## config.mk

```make
export PLATFORM = asap7
export DESIGN_NAME = rca_pipe_flat
export DESIGN_NICKNAME = d
export VERILOG_FILES = /design/src/rtl/rca_pipe_if.sv /design/src/rtl/rca_pipe.sv /design/src/flat_wrapper.sv
export SDC_FILE = /design/constraint.sdc
export NUM_CORES = 1
export LEC_CHECK = 0
export BUFFER_PORTS_ARGS = -buffer_cell BUFx2_ASAP7_75t_R
export CORE_MARGIN = 2
export CORE_UTILIZATION = 55
export CORNER = BC
export DETAILED_ROUTE_END_ITERATION = 7
export PLACE_DENSITY = 0.77
export SLEW_MARGIN = 40
export SYNTH_ARGS = -nofsm -noshare
export SYNTH_HDL_FRONTEND = slang
export SYNTH_SLANG_ARGS = --single-unit
```

## constraint.sdc

```tcl
# times in ps, capacitances in fF
create_clock -name clk -period 430 [get_ports clk]
set_input_delay 21.5 -clock clk [delete_from_list [all_inputs] [get_ports clk]]
set_output_delay 21.5 -clock clk [all_outputs]
set_load 0.5 [all_outputs]
```

## src/rtl/rca_pipe_if.sv

```systemverilog
// Stream interface of rca_pipe: operand channel in, sum channel out.
// The ovf signal exists only when RCA_PIPE_OVF_EN is defined.
interface rca_pipe_if #(
  parameter int unsigned WIDTH = 32
);
  logic             in_valid;
  logic             in_ready;
  logic [WIDTH-1:0] A;
  logic [WIDTH-1:0] B;
  logic             c_in;
  logic             out_valid;
  logic             out_ready;
  logic [WIDTH-1:0] sum;
  logic             c_out;
`ifdef RCA_PIPE_OVF_EN
  logic             ovf;
`endif

  // Adder side
  modport slave (
    input  in_valid, A, B, c_in, out_ready,
    output in_ready, out_valid, sum, c_out
`ifdef RCA_PIPE_OVF_EN
    , output ovf
`endif
  );

  // Producer/consumer side
  modport master (
    output in_valid, A, B, c_in, out_ready,
    input  in_ready, out_valid, sum, c_out
`ifdef RCA_PIPE_OVF_EN
    , input ovf
`endif
  );
endinterface

```

## src/rtl/rca_pipe.sv

```systemverilog
// Pipelined ripple-carry adder: sum = A + B + c_in, split into STAGES slices
// of WIDTH/STAGES bits, one ripple chain per stage, valid/ready stream.
// Optional feature macro: RCA_PIPE_OVF_EN adds the registered signed-overflow output ovf.
module rca_pipe #(
  parameter int unsigned WIDTH  = 32,
  parameter int unsigned STAGES = 4
) (
  input  logic      clk,
  input  logic      rst_n,
  rca_pipe_if.slave ifc
);
  localparam int unsigned SLICE = WIDTH / STAGES;

  logic adv_c;
  logic out_valid_w;

  // Global advance: the whole pipe moves unless a result is stuck at the output
  assign adv_c        = !out_valid_w || ifc.out_ready;
  assign ifc.in_ready = adv_c;

  for (genvar k = 0; k < STAGES; k++) begin : g_stage
    // REM: operand bits still to be added on entry; LOW: sum bits already produced
    localparam int unsigned REM = WIDTH - 32'(k) * SLICE;
    localparam int unsigned LOW = 32'(k) * SLICE;

    logic                   v_in;
    logic [REM-1:0]         a_in;
    logic [REM-1:0]         b_in;
    logic                   c_in_w;
    logic [SLICE-1:0]       sl;
    logic                   cr;
    logic [SLICE-1:0]       ta;
    logic [SLICE-1:0]       tb;
    logic [LOW+SLICE-1:0]   s_new;
    logic                   v_q, v_d;
    logic                   c_q, c_d;
    logic [LOW+SLICE-1:0]   s_q, s_d;

    // Stage source: ports for the first stage, previous stage registers otherwise
    if (k == 0) begin : g_src
      assign v_in   = ifc.in_valid;
      assign a_in   = ifc.A;
      assign b_in   = ifc.B;
      assign c_in_w = ifc.c_in;
    end else begin : g_src
      assign v_in   = g_stage[k-1].v_q;
      assign a_in   = g_stage[k-1].g_fwd.a_q;
      assign b_in   = g_stage[k-1].g_fwd.b_q;
      assign c_in_w = g_stage[k-1].c_q;
    end

    // Ripple chain of SLICE full adders over the low slice of the remaining operands
    always_comb begin
      ta = a_in[SLICE-1:0];
      tb = b_in[SLICE-1:0];
      cr = c_in_w;
      sl = '0;
      for (int i = 0; i < SLICE; i++) begin
        sl            = sl >> 1;
        sl[SLICE-1]   = ta[0] ^ tb[0] ^ cr;
        cr            = (ta[0] & tb[0]) | (cr & (ta[0] ^ tb[0]));
        ta            = ta >> 1;
        tb            = tb >> 1;
      end
    end

    // New slice lands above the already-computed lower sum bits
    if (k == 0) begin : g_sum
      always_comb s_new = sl;
    end else begin : g_sum
      always_comb s_new = {sl, g_stage[k-1].s_q};
    end

    // Stage next-state: hold on stall, data only replaced by a valid slot
    always_comb begin
      v_d = v_q;
      c_d = c_q;
      s_d = s_q;
      if (adv_c) begin
        v_d = v_in;
        if (v_in) begin
          c_d = cr;
          s_d = s_new;
        end
      end
    end

    // Stage valid, carry and partial sum registers
    always_ff @(posedge clk or negedge rst_n) begin
      if (!rst_n) begin
        v_q <= 1'b0;
        c_q <= 1'b0;
        s_q <= '0;
      end else begin
        v_q <= v_d;
        c_q <= c_d;
        s_q <= s_d;
      end
    end

    // Delay line carrying the not-yet-added operand slices to the next stage
    if (k < STAGES - 1) begin : g_fwd
      logic [REM-SLICE-1:0] a_q, a_d;
      logic [REM-SLICE-1:0] b_q, b_d;

      // Forwarded operands advance with their slot
      always_comb begin
        a_d = a_q;
        b_d = b_q;
        if (adv_c && v_in) begin
          a_d = a_in[REM-1:SLICE];
          b_d = b_in[REM-1:SLICE];
        end
      end

      // Forwarded operand registers
      always_ff @(posedge clk or negedge rst_n) begin
        if (!rst_n) begin
          a_q <= '0;
          b_q <= '0;
        end else begin
          a_q <= a_d;
          b_q <= b_d;
        end
      end
    end

`ifdef RCA_PIPE_OVF_EN
    if (k == STAGES - 1) begin : g_ovf
      logic ovf_q, ovf_d;

      // Carry into the MSB is recovered as a ^ b ^ s at that bit
      always_comb begin
        ovf_d = ovf_q;
        if (adv_c && v_in) begin
          ovf_d = (a_in[REM-1] ^ b_in[REM-1] ^ sl[SLICE-1]) ^ cr;
        end
      end

      // Overflow register, aligned with sum/c_out
      always_ff @(posedge clk or negedge rst_n) begin
        if (!rst_n) begin
          ovf_q <= 1'b0;
        end else begin
          ovf_q <= ovf_d;
        end
      end
    end
`endif
  end

  assign out_valid_w   = g_stage[STAGES-1].v_q;
  assign ifc.out_valid = out_valid_w;
  assign ifc.sum       = g_stage[STAGES-1].s_q;
  assign ifc.c_out     = g_stage[STAGES-1].c_q;
`ifdef RCA_PIPE_OVF_EN
  assign ifc.ovf       = g_stage[STAGES-1].g_ovf.ovf_q;
`endif
endmodule
```

## src/flat_wrapper.sv

```systemverilog
// flat-port wrapper written by rule: the top's interface ports become plain ports
module rca_pipe_flat 
#(
  parameter int unsigned WIDTH  = 32,
  parameter int unsigned STAGES = 4
)
  (clk, rst_n, ifc_in_valid, ifc_A, ifc_B, ifc_c_in, ifc_out_ready, ifc_in_ready, ifc_out_valid, ifc_sum, ifc_c_out);
  rca_pipe_if #(.WIDTH(WIDTH)) ifc_i ();
  input  logic clk;
  input  logic rst_n;
  input wire logic [$bits(ifc_i.in_valid)-1:0] ifc_in_valid;
  input wire logic [$bits(ifc_i.A)-1:0] ifc_A;
  input wire logic [$bits(ifc_i.B)-1:0] ifc_B;
  input wire logic [$bits(ifc_i.c_in)-1:0] ifc_c_in;
  input wire logic [$bits(ifc_i.out_ready)-1:0] ifc_out_ready;
  output wire logic [$bits(ifc_i.in_ready)-1:0] ifc_in_ready;
  output wire logic [$bits(ifc_i.out_valid)-1:0] ifc_out_valid;
  output wire logic [$bits(ifc_i.sum)-1:0] ifc_sum;
  output wire logic [$bits(ifc_i.c_out)-1:0] ifc_c_out;
  assign ifc_i.in_valid = ifc_in_valid;
  assign ifc_i.A = ifc_A;
  assign ifc_i.B = ifc_B;
  assign ifc_i.c_in = ifc_c_in;
  assign ifc_i.out_ready = ifc_out_ready;
  assign ifc_in_ready = ifc_i.in_ready;
  assign ifc_out_valid = ifc_i.out_valid;
  assign ifc_sum = ifc_i.sum;
  assign ifc_c_out = ifc_i.c_out;
  rca_pipe #(.WIDTH(WIDTH), .STAGES(STAGES)) u_core (.clk(clk), .rst_n(rst_n), .ifc(ifc_i));
endmodule
```

==> summary.txt, run 1 <==
Drt
  • Drc violations: 0
  • M3 WL: about 1200 um
  • Post-DR wirelength/cell: 1.82 um
  • First-pass DRT Iterations: 4
  • Average via count per standard cell: 6.39
  • Antenna viol nets, final: 0
  • M4 WL post-DR: between 200 and 250 um
  • Via count: about 8,300
  • M2 Wirelength: approximately 880 um
  • Initial DRC count: 159
  • Routed wire length: 2350 um

GRT
  • Total GRT Usage: 0.0816
  • Pin count of the biggest net entering global routing: 111
  • Vias in the first global route: roughly 7,800
  • First-pass GRT wire length: 3970 um
  • GRT overflow: 0

Yosys
  • Warnings, synthesis: 1
  • Synth unique cells: 17
  • FFs w/ async S/R, synth: 1.00
  • Main combinational cell family by area after synthesis: compound AO/OA/AOI/OAI gates
  • Post-synth top area cell: DFFASRHQNx1
  • Cells after synthesis: 756
  • Xor/xnor share of the synthesized area: 0
  • Post-synth design cell area: 124 um2
  • Simple-gate share of the synthesized area: 0.0476
  • Syn avg cell area: 0.165 um2
  • Compound-Gate Fraction of Synth Area: 0.262
  • Dominant cells by area after synthesis: DFFASRHQNx1 (56%), AOI21x1 (12%), OA21x2 (10%)
  • Seq/Total Area, Yosys: 0.560
  • Commonest register cell after synthesis: DFFASRHQNx1
  • Share of the synthesized area in the top cell type: 0.560
  • Post-synthesis adder-cell area fraction: 0.0525
  • Most frequent cell after synthesis: DFFASRHQNx1
  • Commonest cells in the netlist: DFFASRHQNx1 (184), AOI21x1 (133), OA21x2 (125), INVx1 (113), AO21x1 (48)
  • Number of synthesized register bits: 184

Floorplan
  • FP Rows: 55
  • Starting Density: 0.560
  • I/O Pins: 104
  • Die Y-Extent: roughly 19 um
  • Die X: 19.0 um
  • Die area: ~360 um2
  • Core footprint: between 200 and 250 um2

Setup path
  • WP data required: about 480 ps
  • FF-to-FF setup slack: 94 ps
  • Max Fanout on Critical Path: 2
  • Crit path DAT: 383 ps
  • Kind of critical path: register to register
  • R2r startpoint: u_core.g_stage[0].g_fwd.a_q[0]
  • Worst Setup End Kind: register
  • Critical path capture point: u_core.g_stage[1].s_q[15]
  • CP Launch Point: u_core.g_stage[0].g_fwd.a_q[0]
  • Reg2Reg Capture Point: u_core.g_stage[1].s_q[15]
  • Startpoint Class: register
  • Worst reg2reg path depth: 17

Placed design
  • Pre-CTS setup slack: about 100 ps
  • Post-DP Area: about 140 um2
  • Placer Congestion: 0.539
  • DP HPWL: around 1600 um
  • Number of I/O port buffers: 103

Final layout
  • Fraction of layout cells with a size suffix above 1: 0.384
  • N_diodes: 0
  • Final core utilization: 0.713
  • Final Net Count: 1,272
  • Final design instance area without fill: 158 um2
  • Fillers: ~1,000
  • Multi-input logic area: between 40 and 50 um2
  • P&R area growth vs syn: 27.2%
  • Register area: 69.8 um2

Timing
  • Slew Limit Headroom: 0.526
  • Period utilization: 0.781
  • Clock Skew: 5.61 ps
  • Final TNS setup: 0 ps
  • Setup ws final: 94.1 ps
  • Fmax achieved: 2980 MHz
  • Worst-margin pin slew: 152 ps
  • Fin. Hold Viols: 0
  • Final Max Slew Viols: 0
  • Fin crit period: about 340 ps
  • # setup viols final: 0
  • RSZ-0062 raised after global routing: no

Power and ir drop
  • P_leak: 0.0735 uW
  • PwrDens: just under 20,000 nW/um2
  • Maximum vdd drop: 6000 uV

Job
  • Max_cap viols: 0

Clocking
  • CTS tree: done
  • Post-cts sizing count: 0
  • Max clock buf depth: 2
  • H-tree Lvls: 4
  • Clock transition at path regs: 15 ps
  • Clock sinks: 184
  • Clk root buf: BUFx4
  • Worst skew pair latency: 64 ps
  • CTS Buf Count: 17

Hold path
  • Worst hold path type: primary input to asynchronous set/reset pin

Run status
  • Run status: completed
[critical path, cell delays in order (launching register included)]
cell and delay [ps]:
DFFASRHQNx1 40, INVx1 13, FAx1 19, INVx1 13
FAx1 18, INVx1 14, FAx1 17, INVx1 13
FAx1 17, INVx1 13, FAx1 17, INVx1 13
FAx1 17, INVx1 13, FAx1 17, INVx1 13
FAx1 37, AOI21x1 11
[per-layer routing]
layer | up-vias | GRT usage | part of all wire
M7 | - | 0 | 0
M6 | 0 | 0 | 0
M5 | 0 | 0.0195 | 0.029
M4 | 65 | 0.0241 | 0.10
M3 | 518 | 0.161 | 0.50
M2 | 4685 | 0.196 | 0.37
M1 | 3000 | - | -
[cells by family after synthesis]
kind of cell	after synthesis
adders and majority gates	32
other	1
buffers and inverters	167
AOI/OAI and AO/OA	307
and+or+nand+nor	65
DFF	184
[how the worst min path moves through the flow]
| stage | depth (start not counted) | to | start |
|---|---|---|---|
| floorplan | 0 | u_core.g_stage[0].c_q | rst_n |
| global placement | 2 | u_core.g_stage[0].g_fwd.b_q[19] | ifc_B[27] |
| detailed placement | 1 | u_core.ifc.c_out | rst_n |
| CTS | 5 | u_core.g_stage[0].s_q[5] | ifc_A[5] |
| global route | 5 | u_core.ifc.c_out | rst_n |
| finish | 5 | u_core.ifc.sum[24] | rst_n |
[placed cells by master, fill, tap and decap left out, types with 26 or more instances in the layout]
cell / Yosys / layout
AND2x2: 26 / 26
AO21x1: 48 / 48
AOI21x1: 133 / 133
BUFx2: 33 / 252
DFFASRHQNx1: 184 / 184
FAx1: 32 / 32
INVx1: 113 / 113
NOR2x1: 33 / 32
OA21x2: 125 / 125
TIEHIx1: 1 / 184
[through the flow]
stage               hold slack [ps]  power [uW]  instances
floorplan                      4.60        2290        939
detailed placement             24.5        2470       1113
global placement               36.2        2440       1108
CTS                            2.32        3070       1294
finish                         2.00        3060       1294
global route                  0.194        3170       1294
[state kept, by name, indices dropped and copies added, names as in the netlist]
signal,count
u_core.g_stage.g_fwd.a_q,48
u_core.g_stage.g_fwd.b_q,48
u_core.g_stage.s_q,48
u_core.ifc.sum,32
u_core.g_stage.c_q,3
u_core.g_stage.v_q,3
u_core.ifc.c_out,1
u_core.ifc.out_valid,1
[area by class of cell]
cell class / count / area share
multi-input cells: 404 / 0.285
clock inverters: 11 / 0.0135
flip-flops and latches: 184 / 0.441
well taps: 110 / 0.0203
clock buffers: 21 / 0.0258
repair buffers: 266 / 0.132
tie cells: 184 / 0.0508
inverters: 114 / 0.0316
[what timing repair did]
item                      CTS  global route
setup buffers               0             0
hold buffers              149             0
hold endpoints to repair  101             0
[where the power goes]
group	switching, uW	internal (uW)
Clock	263	285
Sequential	200	1040
Combinational	680	594
(Power assumes the default switching activity.)
==> run 2: changes to the inputs <==
--- a/config.mk
+++ b/config.mk
@@ -5,12 +5,13 @@
 export SDC_FILE = /design/constraint.sdc
 export NUM_CORES = 1
 export LEC_CHECK = 0
+export ABC_AREA = 1
 export BUFFER_PORTS_ARGS = -buffer_cell BUFx2_ASAP7_75t_R
 export CORE_MARGIN = 2
 export CORE_UTILIZATION = 55
 export CORNER = BC
 export DETAILED_ROUTE_END_ITERATION = 7
-export PLACE_DENSITY = 0.77
+export PLACE_DENSITY = 0.76
 export SLEW_MARGIN = 40
 export SYNTH_ARGS = -nofsm -noshare
 export SYNTH_HDL_FRONTEND = slang
==> constraint.sdc (replaced) <==
# times in ps, capacitances in fF
create_clock -name clk -period 340 [get_ports clk]
set_input_delay 17 -clock clk [delete_from_list [all_inputs] [get_ports clk]]
set_output_delay 17 -clock clk [all_outputs]
set_load 0.5 [all_outputs]
==> run 2 against run 1 <==
  * The flow now finishes with violations (negative hold slack)
  * Hold slack worse by 3.7 ps
  * Die area up 15%
  * Global-route usage down 0.088 points
  * Combinational power up 61%
  * Register-to-register slack worse by 90 ps
  * Critical path type unchanged
  * Largest cell class unchanged
==> summary.txt, run 2 <==
Setup path
  • Startpoint Class: register
  • R2r startpoint: u_core.g_stage[0].g_fwd.a_q[0]
  • Crit path DAT: 385 ps (+2 ps)
  • WP data required: 389 ps (-88 ps)
  • Worst Setup End Kind: register
  • Worst reg2reg path depth: 19 (+2)
  • Critical path capture point: u_core.g_stage[1].s_q[15]
  • Critical Path Stages: 19 (+2)
  • Slowest-stage cell, CP: DFFASRHQNx1
  • Largest stage delay, worst path: 44 ps (+4 ps)
  • Crit-path cells: INVx2 -> FAx1 -> INVx1 -> FAx1 -> INVx1 -> FAx1 -> INVx1 -> FAx1 -> INVx1 -> FAx1 -> INVx1 -> FAx1 -> INVx1 -> FAx1 -> INVx1 -> FAx1 -> INVx1 -> NAND2x1 -> NAND2x1
  • Buffers & Inverters on Critical Path: 9 (+1)
  • CP Launch Point: u_core.g_stage[0].g_fwd.a_q[0]
  • Reg2Reg Capture Point: u_core.g_stage[1].s_q[15]
  • CP top delay family: adder cells
  • Max Fanout on Critical Path: 2 (unchanged)
  • Kind of critical path: register to register
  • FF-to-FF setup slack: 4 ps (-90 ps)

Timing
  • Clock Skew: 5.02 ps (-0.590 ps)
  • Final Max Slew Viols: 0 (unchanged)
  • Slew Limit Headroom: 0.429 (-0.0963)
  • Fin crit period: 336 ps (-0.157 ps)
  • # setup viols final: 0 (unchanged)
  • Fmax achieved: 2980 MHz (about the same)
  • Fin. Hold Viols: 7 (+7)
  • Setup ws final: 4.24 ps (-89.8 ps)
  • Period utilization: 0.988 (+0.206)
  • Final TNS setup: 0 ps (unchanged)
  • RSZ-0062 raised after global routing: yes
  • Min Hold Slack: -1.66 ps (-3.66 ps)
  • Worst-margin pin slew: 183 ps (+30.8 ps)

Clocking
  • H-tree Lvls: 4 (unchanged)
  • CTS Buf Count: 17 (unchanged)
  • Worst skew pair latency: 64 ps (about the same)
  • Clock sinks: 184 (unchanged)
  • Max clock buf depth: 2 (unchanged)
  • Clock transition at path regs: 15 ps (about the same)
  • Clk root buf: BUFx4
  • CTS tree: done

Yosys
  • Cells after synthesis: 1,069 (+41%)
  • Number of synthesized register bits: 184 (unchanged)
  • Most frequent cell after synthesis: NAND2x1
  • Dominant cells by area after synthesis: DFFASRHQNx1 (47%), NAND2x1 (21%), OAI21x1 (10%)
  • FFs w/ async S/R, synth: 1.00 (unchanged)
  • Syn avg cell area: 0.138 um2 (-16%)
  • Commonest cells in the netlist: NAND2x1 (358), INVx1 (247), DFFASRHQNx1 (184), OAI21x1 (127), NAND2x2 (60)
  • Post-synth design cell area: 148 um2 (+19%)
  • Seq/Total Area, Yosys: 0.472 (-0.0880)
  • Warnings, synthesis: 1 (unchanged)
  • Post-synth top area cell: DFFASRHQNx1
  • Commonest register cell after synthesis: DFFASRHQNx1
  • Share of the synthesized area in the top cell type: 0.472 (-0.0880)
  • Synth unique cells: 17 (unchanged)

Floorplan
  • Die Y-Extent: 20.4 um (+7.0%)
  • Starting Density: 0.559 (-0.00146)
  • I/O Pins: 104 (unchanged)
  • Core footprint: 264 um2 (+19%)
  • Die X: 20.4 um (+7.0%)
  • Die area: 415 um2 (+15%)
  • FP Rows: 60 (+9.1%)

Placed design
  • DP HPWL: 1700 um (+7.2%)
  • Pre-CTS setup slack: -0.716 ps (-98.6 ps)
  • Number of I/O port buffers: 103 (unchanged)
  • Placer Congestion: 0.539 (about the same)
  • Post-DP Area: 165 um2 (+17%)

Drt
  • Antenna viol nets, final: 0 (unchanged)
  • Drc violations: 0 (unchanged)
  • Via count: 9,696 (+17%)
  • First-pass DRT Iterations: 4 (unchanged)
  • M3 WL: 1360 um (+16%)
  • Post-DR wirelength/cell: 1.58 um (-13%)
  • Average via count per standard cell: 5.70 (-11%)
  • Initial DRC count: 263 (+65%)
  • M2 Wirelength: 971 um (+11%)
  • Routed wire length: 2690 um (+14%)
  • M4 WL post-DR: 248 um (+5.5%)

Final layout
  • Final Net Count: 1,669 (+31%)
  • Most frequent cells in the layout: NAND2x1 (358), BUFx2 (323), INVx1 (241)
  • Largest regs: u_core.g_stage.g_fwd.a_q x48, u_core.g_stage.g_fwd.b_q x48, u_core.g_stage.s_q x48
  • P&R area growth vs syn: 26.9%
  • Most common cell after layout, fill and taps aside: NAND2x1
  • Fraction of layout cells with a size suffix above 1: 0.285 (-0.0990)
  • Fillers: 1,290 (+25%)
  • Final design instance area without fill: 187 um2 (+18%)
  • N_diodes: 0 (unchanged)

GRT
  • Routing usage on M4: 0.0185 (-0.00556)
  • Vias in the first global route: 9,261 (+18%)
  • Most Crowded Layer GR: M2
  • Total GRT Usage: 0.0808 (-0.000883)
  • M3 Track Usage GR: 0.161 (+0.000465)
  • GR Util M2: 0.190 (-0.00675)
  • GRT overflow: 0 (unchanged)
  • Pin count of the biggest net entering global routing: 125 (+13%)
  • First-pass GRT wire length: 4460 um (+12%)

Power and ir drop
  • Maximum vdd drop: 8540 uV (+42%)
  • PwrDens: 21,400 nW/um2 (+11%)
  • P_leak: 0.0931 uW (+27%)

Job
  • Max_cap viols: 0 (unchanged)

Hold path
  • Worst hold path type: primary input to asynchronous set/reset pin

Run status
  • Run status: finished, violations left
  • Violated checks: negative hold slack
run 2: changes by cell type after synthesis, moves of 33 or more:
cell	previous run	this run
NAND2x2	1	60
INVx1	113	247
OA21x2	125	0
OAI21x1	1	127
AO21x1	48	0
NAND2x1	2	358
NOR2x1	33	0
AOI21x1	133	4
run 2: worst min path at each step:
stage	endpoint	slack (ps)	cells past startpoint
after floorplan	u_core.g_stage[0].c_q	0.1	0
after global placement	u_core.ifc.sum[26]	30	1
after detailed placement	u_core.ifc.sum[26]	31	1
after CTS	u_core.g_stage[0].g_fwd.b_q[8]	0.05	6
after global routing	u_core.g_stage[1].g_fwd.b_q[7]	0.5	4
final	u_core.g_stage[1].g_fwd.b_q[6]	-2	4
run 2: layer usage:
layer | vias to the layer above | part of all wire
M3 | 484 | 0.50
M4 | 81 | 0.092
M6 | 0 | 0
M5 | 0 | 0.041
M1 | 3799 | -
M2 | 5332 | 0.36
M7 | - | 0
run 2: metrics by stage:
| step | utilization | total power (uW) | std cells |
|---|---|---|---|
| floorplan | - | 3000 | 1252 |
| finish | 0.709 | 4010 | 1701 |
| global route | 0.709 | 4180 | 1701 |
| detailed placement | 0.624 | 3240 | 1448 |
| CTS | 0.708 | 4020 | 1696 |
| global placement | 0.624 | 3220 | 1448 |
run 2: area by class of cell:
type,instances,area (um2),area share
well taps,120,3.50,0.0187
flip-flops and latches,184,69.8,0.372
clock inverters,15,3.09,0.0165
multi-input cells,582,62.0,0.331
repair buffers,349,26.5,0.142
clock buffers,17,3.37,0.0180
tie cells,184,8.05,0.0429
inverters,250,11.1,0.0591
run 2: where the power goes:
group	leakage (uW)	internal, uW	switching (uW)
sequential	0.0207	1210	101
combinational	0.0679	727	1310
clock	0.00451	315	352
run 2: timing repair:
| action | CTS | global route |
|---|---|---|
| pin swaps | 7 | 12 |
| cloned | 0 | 0 |
| resized for setup | 3 | 3 |
| hold endpoints to repair | 99 | 5 |
| endpoints found under the setup margin | 2 | 3 |
| hold buffers | 216 | 5 |
| setup buffers | 0 | 0 |
run 2: kinds of logic after synthesis:
family,share of synthesized area
compound gates,0.103
fa+ha+maj,0.0442
buf+inv,0.107
other cells,0.000296
simple gates,0.272
flops,0.472
run 2: worst reg2reg max path: stages (launching register included):
cell	delay [ps]
DFFASRHQNx1	44
INVx2	10
FAx1	18
INVx1	12
FAx1	18
INVx1	13
FAx1	17
INVx1	13
FAx1	17
INVx1	12
FAx1	17
INVx1	12
FAx1	17
INVx1	13
FAx1	17
INVx1	13
FAx1	30
INVx1	10
NAND2x1	8
NAND2x1	10
==> run 3: changes to the inputs <==
--- a/config.mk
+++ b/config.mk
@@ -11,7 +11,7 @@
 export CORE_UTILIZATION = 55
 export CORNER = BC
 export DETAILED_ROUTE_END_ITERATION = 7
-export PLACE_DENSITY = 0.76
+export PLACE_DENSITY = 0.81
 export SLEW_MARGIN = 40
 export SYNTH_ARGS = -nofsm -noshare
 export SYNTH_HDL_FRONTEND = slang
==> constraint.sdc (replaced) <==
# times in ps, capacitances in fF
create_clock -name clk -period 340 [get_ports clk]
set_input_delay 17 -clock clk [delete_from_list [all_inputs] [get_ports clk]]
set_output_delay 17 -clock clk [all_outputs]
set_load 2 [all_outputs]
==> run 3 against run 2 <==
  * The flow now finishes without violations
  * Cell area is 0.16% higher
  * Largest cell class unchanged
  * Hold slack gained 3.0 ps
  * Critical path type unchanged
  * First-iteration DRC count shrank 30%
  * Clock skew grew 0.62 ps
  * Power is 1.0% higher
==> summary.txt, run 3 (synthesis results as in run 2) <==
Run status
  • Run status: completed

Timing
  • Clock Skew: 5.64 ps (+0.619 ps)
  • Slew Limit Headroom: 0.549 (+0.119)
  • Min Hold Slack: 1.29 ps (+2.95 ps)
  • Worst-margin pin slew: 144 ps (-38.2 ps)
  • Period utilization: 0.986 (-0.00199)
  • Fin crit period: 335 ps (-0.676 ps)
  • # setup viols final: 0 (unchanged)
  • Final Max Slew Viols: 0 (unchanged)
  • RSZ-0062 raised after global routing: yes
  • Fmax achieved: 2980 MHz (+0.20%)
  • Fin. Hold Viols: 0 (-7)

Setup path
  • WP data required: 387 ps (-2 ps)
  • Kind of critical path: register to register
  • Crit path DAT: 382 ps (-2 ps)
  • Startpoint Class: register
  • CP Launch Point: u_core.g_stage[0].g_fwd.a_q[0]
  • FF-to-FF setup slack: 5 ps (about the same)
  • Worst Setup End Kind: register
  • Max Fanout on Critical Path: 2 (unchanged)
  • Reg2Reg Capture Point: u_core.g_stage[1].s_q[15]
  • Critical path capture point: u_core.g_stage[1].s_q[15]
  • Worst reg2reg path depth: 19 (unchanged)
  • R2r startpoint: u_core.g_stage[0].g_fwd.a_q[0]

Placed design
  • DP HPWL: 1760 um (+3.6%)
  • Number of I/O port buffers: 103 (unchanged)
  • Placer Congestion: 0.549 (+1.8%)

Final layout
  • Largest regs: u_core.g_stage.g_fwd.a_q x48, u_core.g_stage.g_fwd.b_q x48, u_core.g_stage.s_q x48
  • Final Net Count: 1,671 (+0.12%)
  • Most frequent cells in the layout: NAND2x1 (358), BUFx2 (318), INVx1 (242)
  • Fillers: 1,246 (-3.4%)
  • Fraction of layout cells with a size suffix above 1: 0.286 (about the same)
  • Most common cell after layout, fill and taps aside: NAND2x1
  • N_diodes: 0 (unchanged)
  • P&R area growth vs syn: 27.1%

Clocking
  • CTS Buf Count: 17 (unchanged)
  • CTS tree: done
  • H-tree Lvls: 4 (unchanged)
  • Max clock buf depth: 2 (unchanged)
  • Clk root buf: BUFx4
  • Clock transition at path regs: 17 ps (+2 ps)
  • Post-CTS setup buffer count: 0 (unchanged)
  • Worst skew pair latency: 64 ps (about the same)
  • Clock sinks: 184 (unchanged)

GRT
  • GRT overflow: 0 (unchanged)
  • Total GRT Usage: 0.0816 (+0.000820)
  • First-pass GRT wire length: 4520 um (+1.3%)
  • Vias in the first global route: 9,338 (+0.83%)
  • Pin count of the biggest net entering global routing: 112 (-10%)

Power and ir drop
  • Final Power: 4050 uW (+1.0%)
  • Maximum vdd drop: 8050 uV (-5.7%)
  • P_leak: 0.0940 uW (+0.96%)
  • PwrDens: 21,600 nW/um2 (+0.84%)

Drt
  • Initial DRC count: 183 (-30%)
  • First-pass DRT Iterations: 4 (unchanged)
  • Post-DR wirelength/cell: 1.59 um (+0.63%)
  • Routed wire length: 2710 um (+0.74%)
  • Via count: 9,765 (+0.71%)
  • Average via count per standard cell: 5.73 (+0.59%)
  • Antenna viol nets, final: 0 (unchanged)
  • Drc violations: 0 (unchanged)
  • M4 WL post-DR: 242 um (-2.4%)
  • M3 WL: 1390 um (+2.3%)
  • M2 Wirelength: 979 um (+0.82%)

Floorplan
  • Core footprint: 264 um2 (unchanged)
  • Die area: 415 um2 (unchanged)
  • Die X: 20.4 um (unchanged)
  • FP Rows: 60 (unchanged)
  • Die Y-Extent: 20.4 um (unchanged)
  • I/O Pins: 104 (unchanged)
  • Starting Density: 0.559 (unchanged)

Job
  • Max_cap viols: 0 (unchanged)

Hold path
  • Worst hold path type: primary input to register
  • Hold depth: 4
[run 3: cell count changes in the layout (fill, tap and decap cells not counted), sizes merged]
cell	previous run	this run
CKINVDC	7	5
BUF	366	368
INV	258	260
[run 3: final cells by class]
class	instances	area [um2]	area share
Sequential cell	184	69.8	0.372
Multi-Input combinational cell	582	62.0	0.330
Timing Repair Buffer	351	27.3	0.145
Inverter	250	11.1	0.0590
Tie cell	184	8.05	0.0429
Tap cell	120	3.50	0.0186
Clock buffer	17	3.37	0.0179
Clock inverter	15	2.68	0.0143
[run 3: worst min path at each step]
stage                       from                               to  slack (ps)
global route           ifc_B[23]  u_core.g_stage[0].g_fwd.b_q[15]        0.06
CTS                    ifc_A[28]  u_core.g_stage[0].g_fwd.a_q[20]         0.1
floorplan                  rst_n            u_core.g_stage[0].c_q         0.1
detailed placement     ifc_A[12]   u_core.g_stage[0].g_fwd.a_q[4]          32
finish              ifc_in_valid         u_core.g_stage[0].s_q[1]           1
global placement       ifc_A[10]   u_core.g_stage[0].g_fwd.a_q[2]          32
[run 3: worst max-delay path, cell delays in order (launching register included)]
cell and delay, ps:
DFFASRHQNx1 44, INVx2 10, FAx1 17, INVx1 12, FAx1 17, INVx1 12
FAx1 16, INVx1 12, FAx1 16, INVx1 13, FAx1 17, INVx1 12
FAx1 16, INVx1 13, FAx1 17, INVx1 13, FAx1 30, INVx1 11
NAND2x1 8, NAND2x1 10
[run 3: per-layer routing]
layer	vias to the layer above	share of wire	GRT usage
M1	3801	-	-
M7	-	0	0
M6	0	0	0
M4	70	0.089	0.0175
M3	528	0.51	0.169
M5	0	0.037	0.0240
M2	5366	0.36	0.188
[run 3: what timing repair did]
| action | in CTS | in global routing |
|---|---|---|
| endpoints found under the setup margin | 2 | 3 |
| gates resized for setup | 2 | 3 |
| endpoints found under the hold margin | 166 | 31 |
| hold buffers | 214 | 2 |
| pin swaps | 9 | 6 |
[run 3: stage by stage]
step                       util  instance area, um2  setup TNS, ps  std cells  worst slack, ps
final                     0.710                 188              0       1703             4.91
after global routing      0.710                 188          -32.1       1703            -12.9
after CTS                 0.706                 187              0       1698            0.741
after detailed placement  0.624                 165         -0.882       1452           -0.882
after global placement    0.624                 165              0       1452             3.05
after floorplan               -                 156              0       1252             10.4
[run 3: power by group]
group | total (uW) | leakage [uW] | switching (uW) | internal (uW)
sequential | 1310 | 0.0207 | 99.7 | 1210
combinational | 2080 | 0.0688 | 1350 | 727
clock | 667 | 0.00450 | 352 | 314
total | 4050 | 0.0940 | 1800 | 2250
